<file path="src/rtl/gate_pipe.sv">
// gate_pipe: two-stage valid/ready pipeline that applies a bitwise gate
// operation to operands a and b, can OR the result into a sticky accumulator,
// and emits the result together with its population count.
//
// Ports
//   clk, reset          single clock, synchronous active-high reset
//   in_valid/in_ready   upstream handshake (in_ready is combinational)
//   a, b, op            operands and operation select
//                       (00 a&~b, 01 a&b, 10 a|b, 11 a^b)
//   acc_en, acc_clr     fold beat into accumulator / clear accumulator
//   out_valid/out_ready downstream handshake
//   z, ones             result and number of set bits in z
//   count               accepted input beats, wrapping
module gate_pipe #(
  parameter  int unsigned WIDTH = 8,
  parameter  int unsigned CNTW  = 16,
  localparam int unsigned ONESW = $clog2(WIDTH + 1)
) (
  input  logic             clk,
  input  logic             reset,
  input  logic             in_valid,
  output logic             in_ready,
  input  logic [WIDTH-1:0] a,
  input  logic [WIDTH-1:0] b,
  input  logic [1:0]       op,
  input  logic             acc_en,
  input  logic             acc_clr,
  output logic             out_valid,
  input  logic             out_ready,
  output logic [WIDTH-1:0] z,
  output logic [ONESW-1:0] ones,
  output logic [CNTW-1:0]  count
);

  // Pipeline and accumulator state
  logic             v1;
  logic             v2;
  logic [WIDTH-1:0] s1Data;
  logic [WIDTH-1:0] s2Data;
  logic [ONESW-1:0] s2Ones;
  logic [WIDTH-1:0] acc;
  logic [CNTW-1:0]  beatCount;

  // Combinational helpers
  logic             accept;
  logic             s1Move;
  logic             outXfer;
  logic [WIDTH-1:0] opResult;
  logic [WIDTH-1:0] accBase;
  logic [WIDTH-1:0] s1Next;
  logic [WIDTH-1:0] accNext;
  logic [ONESW-1:0] s1Ones;

  // Population count of a WIDTH-bit word
  function automatic logic [ONESW-1:0] popCount(input logic [WIDTH-1:0] v);
    logic [ONESW-1:0] n;
    n = '0;
    for (int unsigned i = 0; i < WIDTH; i++) begin
      n = n + ONESW'(v[i]);
    end
    return n;
  endfunction

  // Handshake decode; S1 drains into S2 whenever S2 is empty or emptying
  always_comb begin
    s1Move   = v1 && (!v2 || out_ready);
    in_ready = !v1 || s1Move;
    accept   = in_valid && in_ready;
    outXfer  = v2 && out_ready;
  end

  // Gate operation
  always_comb begin
    opResult = '0;
    unique case (op)
      2'b00:   opResult = a & ~b;
      2'b01:   opResult = a & b;
      2'b10:   opResult = a | b;
      2'b11:   opResult = a ^ b;
      default: opResult = '0;
    endcase
  end

  // Accumulator path: a coincident clear takes effect before the fold
  always_comb begin
    accBase = acc_clr ? '0 : acc;
    s1Next  = acc_en ? (accBase | opResult) : opResult;
    accNext = acc;
    if (accept && acc_en) begin
      accNext = accBase | opResult;
    end else if (acc_clr) begin
      accNext = '0;
    end
    s1Ones = popCount(s1Data);
  end

  // Stage 1 and accumulator
  always_ff @(posedge clk) begin
    if (reset) begin
      v1     <= 1'b0;
      s1Data <= '0;
      acc    <= '0;
    end else begin
      acc <= accNext;
      if (accept) begin
        v1     <= 1'b1;
        s1Data <= s1Next;
      end else if (s1Move) begin
        v1 <= 1'b0;
      end
    end
  end

  // Stage 2: result and its bit count register together
  always_ff @(posedge clk) begin
    if (reset) begin
      v2     <= 1'b0;
      s2Data <= '0;
      s2Ones <= '0;
    end else if (s1Move) begin
      v2     <= 1'b1;
      s2Data <= s1Data;
      s2Ones <= s1Ones;
    end else if (outXfer) begin
      v2 <= 1'b0;
    end
  end

  // Accepted-beat counter, wraps naturally
  always_ff @(posedge clk) begin
    if (reset) begin
      beatCount <= '0;
    end else if (accept) begin
      beatCount <= beatCount + CNTW'(1);
    end
  end

  assign out_valid = v2;
  assign z         = s2Data;
  assign ones      = s2Ones;
  assign count     = beatCount;

endmodule

</file>
<file path="config.mk">
export PLATFORM = ihp-sg13g2
export DESIGN_NAME = gate_pipe
export DESIGN_NICKNAME = d
export VERILOG_FILES = /design/src/rtl/gate_pipe.sv
export SDC_FILE = /design/constraint.sdc
export NUM_CORES = 1
export LEC_CHECK = 0
export ABC_CLOCK_PERIOD_IN_PS = 1900
export BUFFER_PORTS_ARGS = -buffer_cell sg13g2_buf_4
export CAP_MARGIN = 20
export CORE_MARGIN = 22
export CORE_UTILIZATION = 39
export CTS_CLUSTER_SIZE = 7
export DETAILED_ROUTE_END_ITERATION = 10
export GPL_ROUTABILITY_DRIVEN = 0
export PLACE_DENSITY_LB_ADDON = 0.25
export SLEW_MARGIN = 20
export SYNTH_ARGS = -nofsm -noshare
export SYNTH_HDL_FRONTEND = slang
export SYNTH_SLANG_ARGS = --single-unit
</file>
<file path="constraint.sdc">
create_clock -name clk -period 1.9 [get_ports clk]
set_clock_uncertainty 0.15 [all_clocks]
set_input_delay 0.38 -clock clk [delete_from_list [all_inputs] [get_ports clk]]
set_output_delay 0.38 -clock clk [all_outputs]
set_load 0.03 [all_outputs]
</file>
==> results.md, run 1 <==
- Cell row count: 28
- GR Overflow Total: 0
- Area of placed instances: 5654 sq um
- IO Port Bufs: 53
- Routed wire length per instance: 19.99 microns
- Setup CP Type: reg2reg
- DRT Pass-1 Iters: 4
- Mux cell area share after synthesis: 1.599%
- Die Area: 23070 sq um
- Sinks on the clock net: 46
- Filler Cell Count: 670
- Endpoint class of the critical path: flop
- Fin crit share: 77.86%
- Setup TNS: 0 ps
- Syn-to-layout area delta: 27.66%
- Final Critical Period: 1479 ps
- Most used DFF post-synth: dfrbpq_1
- #FFs+latches synth: 46
- WP data arrival: 1450 ps
- Distinct cells, synth: 28
- Core area: 11380 sq um
- Cell count after synthesis: 293
- Slew headroom: 88.60%
- Area of the multi-input gates: 2090 sq um
- Achievable clock frequency: 0.6759 GHz
- CTS tree: built
- WL final: 8.074 mm
- # Taps: 0
- Worst Path Required: 1870 ps
- Drt initial violations: 69
- Final Max Slew Viols: 0
- GRT Total Usage: 5.010%
- DP HPWL: 6.536 mm
- VDD IR-drop max: 2685 uV
- Ys Warns: 1
- Root Buffer Master: buf_4
- Max_cap viols: 0
- Post-synthesis compound-gate area fraction: 16.50%
- Largest family of logic cells by synthesized area: simple AND/OR/NAND/NOR gates
- CTS clock-pin slew for the worst setup and hold paths: 50 ps
- Post-CTS setup buffers: 0
- Syn Std Cell Area: 4540 sq um
- Total power: 0.001983 W
- Initial antenna violation count: 0
- TritonCTS buffer count: 9
- Power density cells: 342.3 nW/um^2
- Seq/Total Area, Yosys: 49.65%
- Actual slew at the worst max-slew pin: 285.9 ps
- Static Leak: 375.0 nW
- Post-cts repair resize count: 0
- Max-fanout violation count: 0
- Hold_buf cts: 0
- IO Count: 54
- Mean Syn Cell Area: 15.49 sq um
- Vias: 2136
- Clock buffer depth: 2
- Xor/xnor cell area share of the yosys netlist: 6.715%
- DRC errors left: 0
- Simple-Gate Fraction of Synth Area: 21.23%
- Initial Util: 39.89%
- Final Cell Area: 5795 sq um
- Die height: 151.9 microns
- Layout Nets: 428
- Routed Antenna Nets: 0
- Outcome: completed
- H-tree depth: 3
- Largest net degree at the start of global routing: 9
- Hold WC Path Type: reg2reg
- RSZ-0062 raised after global routing: false
- CP Launch Type: flop
- Vias in the first global route: 2233
- Die span in x: 151.9 microns
- Share of cells above drive strength 1: 17.08%
- Setup-failing EPs final: 0
- Final hold vios: 0
- First-pass GRT wire length: 13.32 mm
- Reg area: 2253 sq um
- Via density: 5.287
- Later-pin clock latency in the skew report: 230 ps
- Diodes inserted: 0
- Worst Path Max Fanout: 4
## synth_stat cells, types with 2 or more instances
cell	n	area (sq um)
dfrbpq_1	46	2253
nand2_1	33	239.5
a21oi_1	31	281.2
nor2_1	31	225.0
o21ai_1	29	263.1
inv_1	16	87.09
a22oi_1	15	162.7
buf_1	14	101.6
nand3_1	14	127.0
xnor2_1	14	203.2
and2_1	8	72.58
xor2_1	7	101.6
nor2b_1	5	45.36
or3_1	5	63.50
mux2_1	4	72.58
nand4_1	3	32.66
a221oi_1	2	29.03
and3_1	2	25.40
nand2_2	2	21.77
nand2b_1	2	18.14
nor2_2	2	21.77
nor3_1	2	18.14
## where the power goes
group	internal [W]	switching [W]	total (W)
clock network	0.000177	0.000206	0.000384
logic	0.0000990	0.000125	0.000224
registers	0.00135	0.0000248	0.00138
## per-layer routing
layer   GRT usage (%)  wire length [microns]  vias to the layer above
Metal5              0                      0                        -
Metal1              -                      -                     1210
Metal3          7.883                   3394                        7
Metal4              0                     38                        0
Metal2          12.74                   4641                      919
## state kept, by name (all words and copies together) (netlist names)
signal     cells
ones           4
v1             1
s1Data         8
acc            8
count         16
out_valid      1
z              8
## critical path, stage by stage, from the launching register on
cell and delay (ps):
dfrbpq_1 240, and4_1 180, and4_2 220, nand4_1 250, nor2_2 140, nand2_2 70
mux2_1 130
## cell type report
class,count,area share (%)
sequential,46,38.89
multi-input combinational,216,36.07
timing repair buffer,69,15.34
tie,46,5.761
clock buffer,9,2.254
inverter,16,1.503
clock inverter,2,0.1879
## metrics by stage
step / instances / hold WS (ps) / utilization [%] / worst slack (ps)
after floorplan: 338 / 139.0 / - / 301.4
after global placement: 393 / 134.5 / 49.68 / 267.3
after detailed placement: 393 / 134.7 / 49.68 / 243.2
after CTS: 404 / 147.7 / 50.92 / 405.0
after global routing: 404 / 143.2 / 50.92 / 317.2
final: 404 / 139.8 / 50.92 / 420.6
## layout by cell type (no fill, tap or decap), drive strengths merged, types with 3 or more instances in the layout
cell type and n:
xor2 7, nor2 33, inv 18, nand2 35
buf 78, o21ai 29, a22oi 15, nor2b 5
dfrbpq 46, or3 5, and2 8, a21oi 31
mux2 4, nand3 14, tiehi 46, nand4 3
xnor2 14
## cell families (layout without fill, tap and decap cells)
group / after synthesis / count (layout)
mux: 4 / 4
flops: 46 / 46
buf+inv: 30 / 96
simple gates: 113 / 113
other cells: 1 / 46
compound gates: 78 / 78
xor+xnor: 21 / 21
## worst paths after layout
| path | slack (ps) | from | depth (start not counted) | end |
|---|---|---|---|---|
| setup reg to reg | 420 | count[5] | 6 | count[15] |
| hold / removal | 140 | ones[2] | 2 | ones[2] |
| hold reg to reg | 140 | ones[2] | 2 | ones[2] |
| setup / recovery | 420 | count[5] | 6 | count[15] |
Power figures use the tool's default switching activity.
==> inputs of run 2 (changes only) <==
--- a/config.mk
+++ b/config.mk
@@ -5,7 +5,7 @@
 export SDC_FILE = /design/constraint.sdc
 export NUM_CORES = 1
 export LEC_CHECK = 0
-export ABC_CLOCK_PERIOD_IN_PS = 1900
+export ABC_CLOCK_PERIOD_IN_PS = 1240
 export BUFFER_PORTS_ARGS = -buffer_cell sg13g2_buf_4
 export CAP_MARGIN = 20
 export CORE_MARGIN = 22
==> constraint.sdc (replaced) <==
create_clock -name clk -period 1.24 [get_ports clk]
set_clock_uncertainty 0.15 [all_clocks]
set_input_delay 0.248 -clock clk [delete_from_list [all_inputs] [get_ports clk]]
set_output_delay 0.248 -clock clk [all_outputs]
set_load 0.03 [all_outputs]
==> results.md, run 2 (same netlist as run 1, synthesis figures left out) <==
- Outcome: complete, but fails checks
- Failing checks: negative setup slack
- DP HPWL: 6.953 mm (+6.4%)
- Slew headroom: 89.42% (+0.82 points)
- Clock buffer depth: 2 (unchanged)
- Setup-failing EPs final: 7 (+7)
- WL final: 8.578 mm (+6.2%)
- DRT Pass-1 Iters: 4 (unchanged)
- Setup ws final: -77.81 ps (-498.4 ps)
- VDD IR-drop max: 7040 uV (+160%)
- Actual slew at the worst max-slew pin: 265.3 ps (-20.60 ps)
- TritonCTS buffer count: 9 (unchanged)
- CTS clock-pin slew for the worst setup and hold paths: 50 ps (about the same)
- Routed wire length per instance: 19.10 microns (-4.4%)
- Setup CP Type: reg2reg
- Total power: 0.003158 W (+59%)
- Vias in the first global route: 2315 (+3.7%)
- Syn-to-layout area delta: 37.77%
- Root Buffer Master: buf_4
- Fin crit share: 106.3% (+28 points)
- Filler Cell Count: 666 (-0.60%)
- Setup TNS: -282.1 ps (-282.1 ps)
- Share of cells above drive strength 1: 22.27% (+5.2 points)
- H-tree depth: 3 (unchanged)
- Routed Antenna Nets: 0 (unchanged)
- Achievable clock frequency: 0.7588 GHz (+12%)
- Initial Util: 39.89% (unchanged)
- CP cell instances: xnor2_1 > xnor2_1 > buf_2 > buf_1 > nand3_1 > a22oi_1 > or3_1 > nand3_1
- # Taps: 0 (unchanged)
- First-pass GRT wire length: 13.90 mm (+4.3%)
- Commonest non-fill, non-tap cells in the layout: 63 x buf_4, 46 x tiehi, 42 x buf_1
- Largest net degree at the start of global routing: 9 (unchanged)
- Drt initial violations: 123 (+78%)
- Final hold vios: 0 (unchanged)
- Commonest non-fill, non-tap cell in the layout: buf_4
- Hold WC Path Type: in2reg
- Diodes inserted: 0 (unchanged)
- CP Launch Type: flop
- Die height: 151.9 microns (unchanged)
- IO Count: 54 (unchanged)
- Max_cap viols: 0 (unchanged)
- Final Critical Period: 1318 ps (-161.6 ps)
- Power density cells: 505.0 nW/um^2 (+48%)
- GR Overflow Total: 0 (unchanged)
- Max-fanout violation count: 0 (unchanged)
- Reg area: 2266 sq um (+0.56%)
- Static Leak: 352.6 nW (-6.0%)
- Via density: 5.051 (-4.5%)
- Die span in x: 151.9 microns (unchanged)
- Worst Path Required: 1200 ps (-670 ps)
- Layout Utilization: 54.96% (+4.0 points)
- CP bufs+invs: 2 (+2)
- Vias: 2268 (+6.2%)
- Sinks on the clock net: 46 (unchanged)
- Endpoint class of the critical path: flop
- CP top delay family: XOR/XNOR gates
- Hold_buf cts: 0 (unchanged)
- Final Max Slew Viols: 0 (unchanged)
- Slowest Stage Delay on Critical Path: 200 ps (-50 ps)
- Flip-flop count of the largest register after layout: 16 (unchanged)
- Pre-CTS setup slack: -181.3 ps (-424.4 ps)
- Core area: 11380 sq um (unchanged)
- Initial antenna violation count: 0 (unchanged)
- Later-pin clock latency in the skew report: 230 ps (about the same)
- RSZ-0062 raised after global routing: true
- IO Port Bufs: 53 (unchanged)
- Crit-path slowest cell: dfrbpq_2
- GRT Total Usage: 5.159% (+0.15 points)
- Cell row count: 28 (unchanged)
- DRC errors left: 0 (unchanged)
- Die Area: 23070 sq um (unchanged)
- Worst Path Max Fanout: 3 (-1)
- Layout Nets: 469 (+9.6%)
- Area of the multi-input gates: 2116 sq um (+1.2%)
- WP data arrival: 1280 ps (-170 ps)
- CTS tree: built
run 2: per-layer routing:
metal   GRT usage (%)  wire length (microns)
Metal2          14.24                   5126
Metal3          7.271                   3377
Metal4              0                     75
Metal5              0                      0
run 2: cell type report:
type                    count  area share, %
flip-flops and latches     46          36.23
clock inverters             2         0.1741
inverters                  16          1.393
tie cells                  46          5.338
repair buffers            110          20.48
clock buffers              13          2.553
multi-input cells         216          33.83
run 2: worst register-to-register path, stage by stage, from the launching register on:
cell,delay (ps)
dfrbpq_2,200
xnor2_1,100
xnor2_1,160
buf_2,130
buf_1,70
nand3_1,70
a22oi_1,130
or3_1,120
nand3_1,60
run 2: timing repair:
action	CTS	global route
endpoints found under the setup margin	9	14
pin swaps	10	7
hold endpoints to repair	0	0
resized for setup	1	9
setup buffers	3	4
run 2: final timing paths:
check	from	endpoint	slack, ps	depth (start not counted)
worst max-delay path	s1Data[0]	ones[1]	-80	8
worst min-delay path	acc_clr	acc[6]	90	4
worst max register to register	s1Data[0]	ones[1]	-80	8
worst min register to register	z[3]	z[3]	150	2
run 2: power by group:
group | internal [W] | switching (W)
clock network | 0.000308 | 0.000330
registers | 0.00207 | 0.0000286
logic | 0.000195 | 0.000223
total | 0.00258 | 0.000582
run 2: stage by stage:
stage / area, sq um / std cells / hold WS (ps)
final: 6254 / 449 / 90.90
after global routing: 6254 / 449 / 78.64
after CTS: 6191 / 445 / 78.79
after detailed placement: 5997 / 427 / 143.7
after global placement: 5997 / 427 / 136.7
after floorplan: 4962 / 338 / 139.1
==> inputs of run 3 (changes only) <==
--- a/config.mk
+++ b/config.mk
@@ -13,7 +13,6 @@
 export CTS_CLUSTER_SIZE = 7
 export DETAILED_ROUTE_END_ITERATION = 10
 export GPL_ROUTABILITY_DRIVEN = 0
-export PLACE_DENSITY_LB_ADDON = 0.25
 export SLEW_MARGIN = 20
 export SYNTH_ARGS = -nofsm -noshare
 export SYNTH_HDL_FRONTEND = slang
==> results.md, run 3 (same netlist as run 1, synthesis figures left out) <==
- Layout Nets: 473 (+0.85%)
- CTS clock-pin slew for the worst setup and hold paths: 50 ps (about the same)
- WP data arrival: 1250 ps (-30 ps)
- Achievable clock frequency: 0.7807 GHz (+2.9%)
- Dpl cells: 433 (+1.4%)
- Slew headroom: 91.26% (+1.8 points)
- Max_cap viols: 0 (unchanged)
- Failing checks: negative setup slack
- DRC errors left: 0 (unchanged)
- Core area: 11380 sq um (unchanged)
- # Taps: 0 (unchanged)
- Vias: 2301 (+1.5%)
- Actual slew at the worst max-slew pin: 219.2 ps (-46.06 ps)
- Routed Antenna Nets: 0 (unchanged)
- Later-pin clock latency in the skew report: 230 ps (about the same)
- TritonCTS buffer count: 9 (unchanged)
- Power density cells: 505.2 nW/um^2 (about the same)
- RR Endpoint: ones[1]
- H-tree depth: 3 (unchanged)
- Share of cells above drive strength 1: 22.25% (-0.025 points)
- Setup TNS: -104.7 ps (+177.4 ps)
- GRT Total Usage: 5.548% (+0.39 points)
- Grt Metal3 use: 7.943% (+0.67 points)
- DRT Pass-1 Iters: 4 (unchanged)
- Busiest layer in global routing: Metal2
- Routed wire length per instance: 19.16 microns (+0.31%)
- Die height: 151.9 microns (unchanged)
- Hold_buf cts: 0 (unchanged)
- RSZ-0062 raised after global routing: true
- DP HPWL: 7.021 mm (+0.99%)
- First-pass GRT wire length: 14.86 mm (+6.9%)
- Max-fanout violation count: 0 (unchanged)
- Drt initial violations: 85 (-31%)
- Combinational share of power: 13.3% (about the same)
- Int Pwr: 0.002594 W (+0.73%)
- Initial Util: 39.89% (unchanged)
- CP Launch Type: flop
- Final std cells w/o fill: 454 (+1.1%)
- GR Overflow Total: 0 (unchanged)
- Static Leak: 345.2 nW (-2.1%)
- Metal2 usage: 15.14% (+0.91 points)
- IO Count: 54 (unchanged)
- Cell row count: 28 (unchanged)
- IO Port Bufs: 53 (unchanged)
- Flop-to-flop setup slack: -40 ps (+40 ps)
- Worst Path Required: 1210 ps (about the same)
- Final hold vios: 0 (unchanged)
- Seq pwr share: 66.2% (-0.3 points)
- Clock buffer depth: 2 (unchanged)
- Initial antenna violation count: 0 (unchanged)
- CTS tree: built
- Setup CP Type: reg2reg
- Metal4 Use GR: 0% (unchanged)
- Setup-failing EPs final: 5 (-2)
- Final hold slack: 81.44 ps (-9.453 ps)
- Sw power: 0.0005885 W (+1.1%)
- Commonest non-fill, non-tap cell in the layout: buf_4
- Flip-flop count of the largest register after layout: 16 (unchanged)
- Die Area: 23070 sq um (unchanged)
- R2r worst-path depth: 9 (+1)
- Hold WC Path Type: in2reg
- Fin crit share: 103.3% (-3.0 points)
- Root Buffer Master: buf_4
- Diodes inserted: 0 (unchanged)
- Sw frac: 18.49% (+0.051 points)
- Worst Path Max Fanout: 5 (+2)
- Hold path cells: 4 (unchanged)
- WL final: 8.700 mm (+1.4%)
- Final Max Slew Viols: 0 (unchanged)
- VDD IR-drop max: 4048 uV (-42%)
- Via density: 5.068 (+0.34%)
- Endpoint class of the critical path: flop
- Worst Hold Launch: acc_clr
- Final Critical Period: 1281 ps (-36.86 ps)
- Clock power frac: 20.6% (+0.4 points)
- Reg-to-Reg Start: s1Data[0]
- Setup ws final: -40.95 ps (+36.86 ps)
- Syn-to-layout area delta: 38.81%
- Commonest non-fill, non-tap cells in the layout: 66 x buf_4, 50 x buf_1, 46 x tiehi
- Sinks on the clock net: 46 (unchanged)
- Outcome: complete, but fails checks
- Vias in the first global route: 2413 (+4.2%)
- Hold Path End: acc[6]
- Die span in x: 151.9 microns (unchanged)
- Largest net degree at the start of global routing: 9 (unchanged)
==> run 3: cell types whose count changed in the layout (fill, tap and decap cells not counted), sizes merged <==
cell / delta
buf: +5
==> run 3: how the worst max path moves through the flow <==
| stage | from | end | slack (ps) | cells past startpoint |
|---|---|---|---|---|
| floorplan | out_ready | count[13] | -220 | 6 |
| detailed placement | in_valid | count[13] | -150 | 8 |
| global placement | in_valid | count[15] | -150 | 8 |
| finish | s1Data[0] | ones[1] | -40 | 9 |
| CTS | count[6] | count[13] | -30 | 7 |
| global route | s1Data[0] | ones[1] | -100 | 9 |
==> run 3: what timing repair did <==
action	4_1_cts	5_1_grt
cloned	0	0
setup buffers	2	5
pin swaps	10	5
endpoints found under the setup margin	10	14
resized for setup	7	5
==> run 3: final cells by class <==
| type | count | area (sq um) |
|---|---|---|
| inverters | 16 | 87.09 |
| repair buffers | 114 | 1306 |
| tie cells | 46 | 333.8 |
| clock buffers | 14 | 166.9 |
| clock inverters | 2 | 10.89 |
| fillers | 681 | 5079 |
| flip-flops and latches | 46 | 2272 |
| multi-input cells | 216 | 2125 |
==> run 3: power groups by stage <==
stage	combinational (W)	clock [W]	sequential, W
floorplan	0.000215	0	0.00215
global placement	0.000396	0	0.00213
detailed placement	0.000405	0	0.00213
CTS	0.000416	0.000687	0.00210
global route	0.000470	0.000743	0.00211
finish	0.000422	0.000655	0.00211
==> run 3: worst max-delay path: stages, from the launching register on <==
cell	delay, ps
dfrbpq_2	210
buf_1	80
or3_1	160
a21o_1	110
nand4_1	50
buf_4	100
buf_1	80
nand2_1	50
or3_1	150
nand3_1	40
==> run 3: metrics by stage <==
stage / worst slack (ps) / util, % / area [sq um] / total power (W)
final: -40.95 / 55.37 / 6301 / 0.003183
after global routing: -103.6 / 55.37 / 6301 / 0.003321
after CTS: -32.50 / 55.01 / 6260 / 0.003208
after detailed placement: -149.9 / 53.05 / 6037 / 0.002535
after global placement: -153.4 / 53.05 / 6037 / 0.002525
after floorplan: -217.0 / - / 4962 / 0.002364
==> run 3: per-layer routing <==
layer | vias to the layer above | wire length, microns | share of wire, %
Metal3 | 22 | 3525 | 41
Metal4 | 0 | 95 | 1.1
Metal2 | 966 | 5079 | 58
Metal1 | 1313 | - | -
Metal5 | - | 0 | 0
